===== src/rtl/univ_shift_reg_if.sv =====
// ============================================================================
// univ_shift_reg_if : command/data bundle for the universal shift register
// (PARITY_EN adds the parity output). Revision 1.0
// ============================================================================
`default_nettype none

interface univ_shift_reg_if #(
  parameter int WIDTH = 8
);
  localparam int CW = $clog2(WIDTH + 1);

  logic [2:0]       mode;
  logic [WIDTH-1:0] load_data;
  logic             ser_in_l;
  logic             ser_in_r;
  logic [CW-1:0]    shift_cnt;
  logic [WIDTH-1:0] q;
  logic             ser_out_r;
  logic             ser_out_l;
  logic             busy;
  logic             done;
`ifdef PARITY_EN
  logic             parity;

  modport master (
    output mode, load_data, ser_in_l, ser_in_r, shift_cnt,
    input  q, ser_out_r, ser_out_l, busy, done, parity
  );
  modport slave (
    input  mode, load_data, ser_in_l, ser_in_r, shift_cnt,
    output q, ser_out_r, ser_out_l, busy, done, parity
  );
`else
  modport master (
    output mode, load_data, ser_in_l, ser_in_r, shift_cnt,
    input  q, ser_out_r, ser_out_l, busy, done
  );
  modport slave (
    input  mode, load_data, ser_in_l, ser_in_r, shift_cnt,
    output q, ser_out_r, ser_out_l, busy, done
  );
`endif
endinterface

`default_nettype wire


===== src/rtl/univ_shift_reg.sv =====
// ============================================================================
// univ_shift_reg : universal register (load/hold/clear/shift/rotate) with a
// counted LSB-first burst mode; optional PARITY_EN output. Revision 1.0
// ============================================================================
`default_nettype none

module univ_shift_reg #(
  parameter int               WIDTH     = 8,
  parameter logic [WIDTH-1:0] RESET_VAL = '0
) (
  input  wire              clk,
  input  wire              rst_n,
  univ_shift_reg_if.slave  bus
);
  localparam int CW = $clog2(WIDTH + 1);

  localparam logic [2:0] M_HOLD  = 3'b000;
  localparam logic [2:0] M_LOAD  = 3'b001;
  localparam logic [2:0] M_SHR   = 3'b010;
  localparam logic [2:0] M_SHL   = 3'b011;
  localparam logic [2:0] M_ROR   = 3'b100;
  localparam logic [2:0] M_ROL   = 3'b101;
  localparam logic [2:0] M_CLR   = 3'b110;
  localparam logic [2:0] M_BURST = 3'b111;

  typedef enum logic [0:0] {
    S_IDLE  = 1'b0,
    S_BURST = 1'b1
  } state_t;

  state_t           state, state_nxt;
  logic [WIDTH-1:0] q_reg, q_nxt;
  logic [CW-1:0]    rem, rem_nxt;
  logic             done_reg, done_nxt;
  logic [CW-1:0]    burst_len;

  assign burst_len = (bus.shift_cnt > CW'(WIDTH)) ? CW'(WIDTH) : bus.shift_cnt;

  always_ff @(posedge clk or negedge rst_n) begin
    if (!rst_n) begin
      state    <= S_IDLE;
      q_reg    <= RESET_VAL;
      rem      <= '0;
      done_reg <= 1'b0;
    end else begin
      state    <= state_nxt;
      q_reg    <= q_nxt;
      rem      <= rem_nxt;
      done_reg <= done_nxt;
    end
  end

  always_comb begin
    state_nxt = state;
    q_nxt     = q_reg;
    rem_nxt   = rem;
    done_nxt  = 1'b0;
    case (state)
      S_IDLE: begin
        case (bus.mode)
          M_HOLD:  q_nxt = q_reg;
          M_LOAD:  q_nxt = bus.load_data;
          M_SHR:   q_nxt = {bus.ser_in_l, q_reg[WIDTH-1:1]};
          M_SHL:   q_nxt = {q_reg[WIDTH-2:0], bus.ser_in_r};
          M_ROR:   q_nxt = {q_reg[0], q_reg[WIDTH-1:1]};
          M_ROL:   q_nxt = {q_reg[WIDTH-2:0], q_reg[WIDTH-1]};
          M_CLR:   q_nxt = '0;
          M_BURST: begin
            // A zero-length burst completes immediately without entering BURST.
            if (burst_len == '0) begin
              done_nxt = 1'b1;
            end else begin
              state_nxt = S_BURST;
              rem_nxt   = burst_len;
            end
          end
          default: q_nxt = q_reg;
        endcase
      end
      S_BURST: begin
        q_nxt   = {bus.ser_in_l, q_reg[WIDTH-1:1]};
        rem_nxt = rem - 1'b1;
        if (rem == CW'(1)) begin
          state_nxt = S_IDLE;
          done_nxt  = 1'b1;
        end
      end
      default: state_nxt = S_IDLE;
    endcase
  end

  assign bus.q         = q_reg;
  assign bus.ser_out_r = q_reg[0];
  assign bus.ser_out_l = q_reg[WIDTH-1];
  assign bus.busy      = (state == S_BURST);
  assign bus.done      = done_reg;

`ifdef PARITY_EN
  logic parity_reg;

  // Registered from the next value so parity tracks q with no added latency.
  always_ff @(posedge clk or negedge rst_n) begin
    if (!rst_n) parity_reg <= ^RESET_VAL;
    else        parity_reg <= ^q_nxt;
  end

  assign bus.parity = parity_reg;
`endif

endmodule

`default_nettype wire


===== src/flat_wrapper.sv =====
// flat-port wrapper written by rule: the top's interface ports become plain ports
module univ_shift_reg_flat 
#(
  parameter int               WIDTH     = 8,
  parameter logic [WIDTH-1:0] RESET_VAL = '0
)
  (clk, rst_n, bus_mode, bus_load_data, bus_ser_in_l, bus_ser_in_r, bus_shift_cnt, bus_q, bus_ser_out_r, bus_ser_out_l, bus_busy, bus_done);
  univ_shift_reg_if #(.WIDTH(WIDTH)) bus_i ();
  input  wire clk;
  input  wire rst_n;
  input wire logic [$bits(bus_i.mode)-1:0] bus_mode;
  input wire logic [$bits(bus_i.load_data)-1:0] bus_load_data;
  input wire logic [$bits(bus_i.ser_in_l)-1:0] bus_ser_in_l;
  input wire logic [$bits(bus_i.ser_in_r)-1:0] bus_ser_in_r;
  input wire logic [$bits(bus_i.shift_cnt)-1:0] bus_shift_cnt;
  output wire logic [$bits(bus_i.q)-1:0] bus_q;
  output wire logic [$bits(bus_i.ser_out_r)-1:0] bus_ser_out_r;
  output wire logic [$bits(bus_i.ser_out_l)-1:0] bus_ser_out_l;
  output wire logic [$bits(bus_i.busy)-1:0] bus_busy;
  output wire logic [$bits(bus_i.done)-1:0] bus_done;
  assign bus_i.mode = bus_mode;
  assign bus_i.load_data = bus_load_data;
  assign bus_i.ser_in_l = bus_ser_in_l;
  assign bus_i.ser_in_r = bus_ser_in_r;
  assign bus_i.shift_cnt = bus_shift_cnt;
  assign bus_q = bus_i.q;
  assign bus_ser_out_r = bus_i.ser_out_r;
  assign bus_ser_out_l = bus_i.ser_out_l;
  assign bus_busy = bus_i.busy;
  assign bus_done = bus_i.done;
  univ_shift_reg #(.WIDTH(WIDTH), .RESET_VAL(RESET_VAL)) u_core (.clk(clk), .rst_n(rst_n), .bus(bus_i));
endmodule

===== config.mk =====
export PLATFORM = asap7
export DESIGN_NAME = univ_shift_reg_flat
export DESIGN_NICKNAME = d
export VERILOG_FILES = /design/src/rtl/univ_shift_reg_if.sv /design/src/rtl/univ_shift_reg.sv /design/src/flat_wrapper.sv
export SDC_FILE = /design/constraint.sdc
export NUM_CORES = 1
export LEC_CHECK = 0
export ABC_AREA = 1
export BUFFER_PORTS_ARGS = -buffer_cell BUFx2_ASAP7_75t_R
export CAP_MARGIN = 20
export CORE_MARGIN = 2
export CORE_UTILIZATION = 55
export CORNER = BC
export DETAILED_ROUTE_END_ITERATION = 8
export PLACE_DENSITY_LB_ADDON = 0.08
export SLEW_MARGIN = 15
export SYNTH_ARGS = -nofsm -noshare
export SYNTH_HDL_FRONTEND = slang
export SYNTH_SLANG_ARGS = --single-unit

===== constraint.sdc =====
# times in ps, capacitances in fF
create_clock -name clk -period 192 [get_ports clk]
set_input_delay 19.2 -clock clk [delete_from_list [all_inputs] [get_ports clk]]
set_output_delay 19.2 -clock clk [all_outputs]
set_load 1 [all_outputs]

## Word level (Yosys, flattened, before mapping)

Cells that the tools add are included.
Widths: inputs -> output; s select.

| operators by class | value |
|---|---|
| reduce and logical (&&, ||, !) cells | 2 |
| add/sub/neg operators | 1 |
| equality and inequality tests | 11 |
| multiplexer cells | 14 |
| bitwise operators | 1 |
| magnitude comparators | 1 |

Operator list:

| cell | number |
|---|---|
| $pmux 8 s6 | 1 |
| $pmux 8 s2 | 1 |
| $eq 3x3->1 const B | 4 |
| $mux 4 | 3 |
| $pmux 4 s2 | 1 |
| $ne 7x7->1 const B | 1 |
| $eq 3x2->1 const B | 2 |
| $mux 1 | 6 |
| $eq 4x1->1 const B | 1 |
| $gt 4x4->1 const B | 1 |
| $logic_not 4->1 | 1 |
| $ne 2x2->1 const B | 2 |
| $pmux 1 s2 | 2 |
| $sub 4x1->4 const B | 1 |
| $eq 3x1->1 const B | 1 |
| $reduce_and 2->1 | 1 |
| $not 1->1 | 1 |

| word-level totals | value |
|---|---|
| word-level logic and storage cells | 34 |
| output and inout bits | 12 |
| register bits after elaboration | 14 |

## Longest topological paths before layout

Gate-level depths: netlist of run 1.

| depth | value |
|---|---|
| word-level depth | 6 |
| gate-level depth with buffers | 7 |
| mapped depth without buffers | 6 |

## Least setup slack after synthesis of run 1

Ideal clock, no wire load.

| path | value |
|---|---|
| path kind | reg2reg |
| start | reg u_core.state (netlist: u_core.bus.busy) |
| end | reg u_core.rem[1] |
| cell stages (with the launch flop) | 6 |
| setup slack | 52.7 ps |
| path buffers | 1 |
| data arrival time | 123.7 ps |
| required time | 176.4 ps |
| path through | DFFASRHQNx1 -> BUFx2 -> INVx3 -> AOI21x1 -> NAND2x1 -> OAI21x1 |

| between the ends | value |
|---|---|
| longest elaborated chain between the ends | 3 |
| elaborated cells on any way between the ends | 5 |
| those cells by class | eq/ne (2); mux (1); bitwise (1); reduce/logical (1) |

RTL lines:

| element | RTL line | text |
|---|---|---|
| start: declaration | univ_shift_reg.sv:31 | `state_t state, state_nxt;` |
| start signal: assignment | univ_shift_reg.sv:46 | `state <= state_nxt;` |
| $not 1->1 | - |  |
| $ne 2x2->1 (no source line) | - |  |
| $reduce_and 2->1 (no source line) | - |  |
| end signal: assignment | univ_shift_reg.sv:48 | `rem <= rem_nxt;` |
| end: declaration | univ_shift_reg.sv:33 | `logic [CW-1:0] rem, rem_nxt;` |

Several ways; a longest one is shown, not always the timed one.
A chain may end at the register's enable or synchronous reset.

## Final worst setup path of run 1

| path | value |
|---|---|
| start | reg u_core.state (netlist: u_core.bus.busy) |
| end | reg u_core.q_reg[3] (netlist: u_core.bus.q[3]) |

| between the ends | value |
|---|---|
| longest elaborated chain between the ends | 2 |
| elaborated cells on any way between the ends | 3 |
| those cells by class | eq/ne (1); mux (1); bitwise (1) |

RTL lines:

| element | RTL line | text |
|---|---|---|
| $not 1->1 | - |  |
| $ne 7x7->1 (no source line) / $pmux 8 s2 (equally long branches) | - |  |
| end signal: assignment | univ_shift_reg.sv:47 | `q_reg <= q_nxt;` |
| end: declaration | univ_shift_reg.sv:32 | `logic [WIDTH-1:0] q_reg, q_nxt;` |

Several ways; a longest one is shown, not always the timed one.

==> summary.md, run 1 <==
| Metric | Value |
|---|---|
| First-pass DRT Iterations | `2` |
| CTS max path bufs | `2` |
| Drt wl/cell | `roughly 1.6 um` |
| Critical path type | `reg -> reg` |
| Initial Util | `58.8%` |
| Clock latency on the worst-skew pair | `between 30 and 40 ps` |
| Filler Cell Count | `190` |
| Die H | `9.67 um` |
| Die footprint | `93.4 um2` |
| Max FFs per register | `8` |
| Largest net degree at the start of global routing | `17` |
| Reg power frac | `31.8%` |
| Synth cell types | `29` |
| First-pass GRT wire length | `just under 600 um` |
| DP Area | `20.9 um2` |
| Worst Path Arrival | `approximately 200 ps` |
| FF-to-FF End | `u_core.bus.q[3]` |
| Switching part of the total | `~45%` |
| Setup TNS | `0 ps` |
| Synth Cell Area | `17.7 um2` |
| Hold Violations, Final | `0` |
| Multi-input gate area | `10.0 um2` |
| TritonCTS clock tree | `built` |
| Site row count | `20` |
| DR vias/cell | `5.81` |
| Total CTS buffers | `3` |
| Total grt overflow | `0` |
| Total GRT Usage | `4.94%` |
| Die X | `approximately 9.7 um` |
| Layout Skew | `1.38 ps` |
| Reg2reg path depth | `4` |
| Clk pwr share | `10.2%` |
| Hold-fix buffers, CTS | `1` |
| Syn avg cell area | `0.125 um2` |
| Post-CTS setup buffers | `0` |
| Switching power | `roughly 0.36 mW` |
| Layout cell share with drive strength beyond 1 | `34.1%` |
| Area grow syn2layout | `21.4%` |
| Comb power frac | `roughly three fifths` |
| R2R setup slack | `~16 ps` |
| RePlAce Congestion | `around 0.54` |
| Max Slew Vio Count | `0` |
| Fin crit share | `roughly nine tenths` |
| Cells after Synth | `around 140` |
| Final net count | `205` |
| RSZ-0062 raised after global routing | `no` |
| DR iter-0 viols | `6` |
| CP endpoint kind | `register` |
| Antenna-violating nets left | `0` |
| R2r startpoint | `u_core.bus.busy` |
| # resized after CTS | `0` |
| Synth warn | `1` |
| Final Util | `71.4%` |
| Vias | `about 1300` |
| Status | `completed` |
| Register bit total from synthesis | `14` |
| Dominant synthesized flop cell | `DFFASRHQNx1` |
| Max Clock Freq | `about 5700 MHz` |
| Finish-stage setup viols | `0` |
| Diodes inserted | `0` |
| Most frequent cells in the layout | `BUFx2 (35), AOI21x1 (28), INVx1 (22)` |
| Final WL | `357 um` |
| Peak VDD IR | `17.8 mV` |
| Sequential cell area fraction in the yosys report | `30.1%` |
| CP Max Fanout | `16` |
| Clk root buf | `BUFx2` |
| Vias in the first global route | `1240` |
| Clk sinks | `14` |
| Pwr dens | `37900 mW/mm2` |
| Port bufs | `30` |
| Register Area | `5.31 um2` |
| Worst slew margin | `75.2%` |
| H-tree depth | `1` |
| Max-cap violations | `0` |
| Worst Tran Pin Value | `79.2 ps` |
| Core box area | `30.0 um2` |
| Most common cell after layout, fill and taps aside | `BUFx2` |
| Final HPWL DP | `between 200 and 300 um` |
| DRC errors left | `0` |
| Post-Layout Inst Area | `approximately 21 um2` |
| Min cycle time layout | `176 ps` |
| Startpoint types | `register` |
| # IOs | `31` |
| Pint | `~0.45 mW` |
| Worst EP required | `212 ps` |
| Async SR Flop Fraction | `between 90% and 100%` |
| Leak | `10.4 nW` |
| Clock Pin Slew Worst Setup and Hold Paths | `21 ps` |
| Worst Hold Class | `in -> async` |
cells by family after synthesis:
family                 share of synthesized area, %
buffers and inverters                          13.0
XOR/XNOR                                       1.82
AO/OA/AOI/OAI                                  33.4
flip-flops                                     30.1
AND/OR/NAND/NOR                                21.6
other                                         0.248
cell type report:
type	count	share of cell area (%)
Clock buffer	4	1.84
Inverter	28	6.67
Multi-Input combinational cell	91	46.7
Sequential cell	14	24.8
Tap cell	40	5.44
Tie cell	14	2.86
Timing Repair Buffer	34	11.7
cells in the mapped netlist, drive strengths merged (2+ instances only):
library cell / n / share of area (%)
OAI21: 16 / 11
AO21: 2 / 0.99
NAND3: 2 / 1.8
AOI21: 28 / 18
BUF: 7 / 4.9
NOR2: 12 / 6.3
AND2: 11 / 6.4
AND3: 5 / 2.5
OA21: 3 / 1.7
INV: 28 / 8.1
DFFASRHQN: 14 / 30
NAND2: 5 / 2.8
worst max path at each step:
| stage | from | endpoint |
|---|---|---|
| 2_1_floorplan | u_core.bus.busy | u_core.rem[1] |
| 3_3_place_gp | u_core.bus.busy | u_core.bus.q[2] |
| 3_5_place_dp | u_core.bus.busy | u_core.bus.q[3] |
| 4_1_cts | u_core.bus.busy | u_core.bus.q[3] |
| 5_1_grt | u_core.bus.busy | u_core.bus.q[2] |
| 6_report | u_core.bus.busy | u_core.bus.q[3] |
worst max-delay path: stages, from the launching register on:
cell         delay (ps)
DFFASRHQNx1          75
OAI21x1              18
NOR2x2               29
AND2x2               27
AOI21x1               9
through the flow:
stage | cells | setup WS (ps) | total power [mW] | hold WS (ps)
2_1_floorplan | 154 | 52.7 | 0.654 | 2.30
3_3_place_gp | 219 | 23.4 | 0.730 | 24.5
3_5_place_dp | 219 | 20.0 | 0.738 | 24.5
4_1_cts | 224 | 17.3 | 0.819 | 0.148
5_1_grt | 225 | 10.3 | 0.851 | 0.229
6_report | 225 | 15.8 | 0.813 | 1.62
metal layers:
metal / share of wire, % / track usage, % / wire length [um]
M6: 0 / 0 / 0
M7: 0 / 0 / 0
M5: 6.4 / 1.90 / 23
M3: 43 / 8.89 / 155
M4: 13 / 2.10 / 45
M2: 37 / 11.3 / 132
power groups by stage:
stage / sequential [mW] / combinational, mW / clock, mW
after floorplan: 0.238 / 0.416 / 0
after global placement: 0.260 / 0.469 / 0
after detailed placement: 0.262 / 0.476 / 0
after CTS: 0.259 / 0.477 / 0.0838
after global routing: 0.263 / 0.499 / 0.0889
final: 0.258 / 0.472 / 0.0825
Note: power is estimated with default switching activity, not from simulation.
==> run 2: changes to the inputs <==
==> constraint.sdc (replaced) <==
# times in ps, capacitances in fF
create_clock -name clk -period 192 [get_ports clk]
set_input_delay 9.6 -clock clk [delete_from_list [all_inputs] [get_ports clk]]
set_output_delay 9.6 -clock clk [all_outputs]
set_load 1 [all_outputs]
==> run 2 against run 1 <==
Combinational power up 1%. Utilization up 0.49 points. Sequential power down 2%. Sequential share of layout area down 0.17 points. First-iteration DRC count rose to 5.2 times the previous value. Via count up 1.5%. Global-route usage up 0.20 points. Setup slack better by 4.5 ps. Non-clock buffer count up 2. Total power about the same.
==> summary.md, run 2 (synthesis results as in run 1) <==
| Metric | Value |
|---|---|
| Cells on Worst Hold Path | `5` |
| Area grow syn2layout | `22.2%` |
| Fin crit share | `89.5% (-2.3 points)` |
| Setup TNS | `0 ps (unchanged)` |
| Switching part of the total | `44.8% (about the same)` |
| Clk pwr share | `10.0% (-0.2 points)` |
| Post-Place Cells | `219 (unchanged)` |
| Total GRT Usage | `5.14% (+0.20 points)` |
| Reg2reg path depth | `4 (unchanged)` |
| Pre-CTS setup slack | `24.3 ps (+4.26 ps)` |
| Startpoint types | `register` |
| Diodes inserted | `0 (unchanged)` |
| RSZ-0062 raised after global routing | `no` |
| Total CTS buffers | `3 (unchanged)` |
| First-pass DRT Iterations | `2 (unchanged)` |
| Vias in the first global route | `1293 (+4.3%)` |
| Worst Path Arrival | `190 ps (-6 ps)` |
| Min cycle time layout | `172 ps (-4.45 ps)` |
| # resized after CTS | `0 (unchanged)` |
| Clock Pin Slew Worst Setup and Hold Paths | `20 ps (about the same)` |
| RePlAce Congestion | `0.513 (-5.3%)` |
| Pwr dens | `37700 mW/mm2 (-0.65%)` |
| Clock latency on the worst-skew pair | `32 ps (about the same)` |
| Multi-input gate area | `10.0 um2 (unchanged)` |
| TritonCTS clock tree | `built` |
| DR vias/cell | `5.84 (+0.56%)` |
| Register Area | `5.31 um2 (unchanged)` |
| Crit path top cell by count | `AOI21x1` |
| Layout Skew | `2.34 ps (+0.958 ps)` |
| Most common cell after layout, fill and taps aside | `BUFx2` |
| Vias | `1326 (+1.5%)` |
| Stages on the worst setup path | `4 (unchanged)` |
| Initial Util | `58.8% (unchanged)` |
| Max-cap violations | `0 (unchanged)` |
| Die X | `9.67 um (unchanged)` |
| Largest net degree at the start of global routing | `17 (unchanged)` |
| CTS max path bufs | `2 (unchanged)` |
| Final Util | `71.8% (+0.49 points)` |
| DP Area | `20.9 um2 (unchanged)` |
| First-pass GRT wire length | `610 um (+3.7%)` |
| Critical-path cell list | `BUFx3 -> NAND2x1 -> AOI21x1 -> AOI21x1` |
| H-tree depth | `1 (unchanged)` |
| Max stage delay on crit path | `64 ps (-11 ps)` |
| Comb power frac | `58.8% (+0.7 points)` |
| Final HPWL DP | `300 um (+0.81%)` |
| Status | `completed` |
| Drt wl/cell | `1.60 um (+1.1%)` |
| Core box area | `30.0 um2 (unchanged)` |
| Post-Layout Inst Area | `21.6 um2 (+0.68%)` |
| Hold_ws | `1.62 ps (-0.00251 ps)` |
| DR iter-0 viols | `31 (+25)` |
| Switching power | `0.365 mW (about the same)` |
| # IOs | `31 (unchanged)` |
| Clk sinks | `14 (unchanged)` |
| CP endpoint kind | `register` |
| CP Max Fanout | `9 (-7)` |
| Reg power frac | `31.1% (-0.7 points)` |
| Total grt overflow | `0 (unchanged)` |
| Layout cell share with drive strength beyond 1 | `34.8% (+0.71 points)` |
| Final WL | `364 um (+2.0%)` |
| Setup WS post-layout | `20.2 ps (+4.45 ps)` |
| Hold Violations, Final | `0 (unchanged)` |
| Filler Cell Count | `179 (-5.8%)` |
| Die footprint | `93.4 um2 (unchanged)` |
| Worst Hold Class | `in -> reg` |
| Clk root buf | `BUFx2` |
| Leak | `10.5 nW (+0.83%)` |
| Max Slew Vio Count | `0 (unchanged)` |
| DRC errors left | `0 (unchanged)` |
| CP delay by family, top | `flip-flops` |
| Die H | `9.67 um (unchanged)` |
| Final net count | `207 (+0.98%)` |
| Port bufs | `30 (unchanged)` |
| Final Non-Filler Cells | `227 (+0.89%)` |
| Max Clock Freq | `5820 MHz (+2.6%)` |
| Max FFs per register | `8 (unchanged)` |
| Peak VDD IR | `20.1 mV (+13%)` |
| Site row count | `20 (unchanged)` |
| Worst slew margin | `79.6% (+4.4 points)` |
| Most frequent cells in the layout | `BUFx2 (37), AOI21x1 (28), INVx1 (22)` |
| Slowest cell on the critical path | `DFFASRHQNx1` |
| Pint | `0.448 mW (about the same)` |
| Total power | `0.813 mW (about the same)` |
| Finish-stage setup viols | `0 (unchanged)` |
| Worst path bufs/invs | `1 (+1)` |
| Worst Tran Pin Value | `65.2 ps (-14.0 ps)` |
| Critical path type | `reg -> reg` |
| Antenna-violating nets left | `0 (unchanged)` |
| Worst EP required | `210 ps (about the same)` |
==> run 2: changes by cell type in the layout (fill, tap and decap cells not counted), sizes merged <==
cell  previous run  this run
BUF             38        40
==> run 2: power by group through the flow <==
stage	clock, mW	combinational (mW)	sequential, mW
after floorplan	0	0.416	0.238
after global placement	0	0.473	0.255
after detailed placement	0	0.480	0.257
after CTS	0.0836	0.483	0.253
after global routing	0.0868	0.504	0.258
final	0.0816	0.478	0.253
==> run 2: final timing paths <==
check | startpoint | endpoint | slack, ps
min reg2reg | u_core.rem[0] | u_core.rem[0] | 49
min | bus_load_data[7] | u_core.bus.q[7] | 2
max reg2reg | u_core.bus.busy | u_core.bus.q[6] | 20
min in group asynchronous | rst_n | u_core.rem[0] | 3
max | u_core.bus.busy | u_core.bus.q[6] | 20
max in group asynchronous | rst_n | u_core.bus.q[6] | 177
==> run 2: tightest hold or removal path: stages <==
cell	delay (ps)
BUFx2	10
INVx1	5
AOI21x1	6
OAI21x1	9
AOI21x1	7
==> run 2: what timing repair did <==
item	in CTS	in global routing
setup buffers	0	0
endpoints found under the hold margin	16	0
setup endpoints to repair	0	0
hold buffers	4	0
==> run 2: area by class of cell <==
| class | instances | area share [%] |
|---|---|---|
| flip-flops and latches | 14 | 24.6 |
| multi-input cells | 91 | 46.4 |
| clock buffers | 4 | 1.82 |
| well taps | 40 | 5.41 |
| inverters | 28 | 6.62 |
| tie cells | 14 | 2.84 |
| repair buffers | 36 | 12.3 |
==> run 2: per-layer routing <==
| layer | routed length, um | GRT usage, % | vias up |
|---|---|---|---|
| M4 | 41 | 2.10 | 24 |
| M3 | 164 | 8.92 | 79 |
| M6 | 0 | 0 | 0 |
| M1 | - | - | 529 |
| M7 | 0 | 0 | - |
| M2 | 133 | 11.9 | 694 |
| M5 | 25 | 2.31 | 0 |
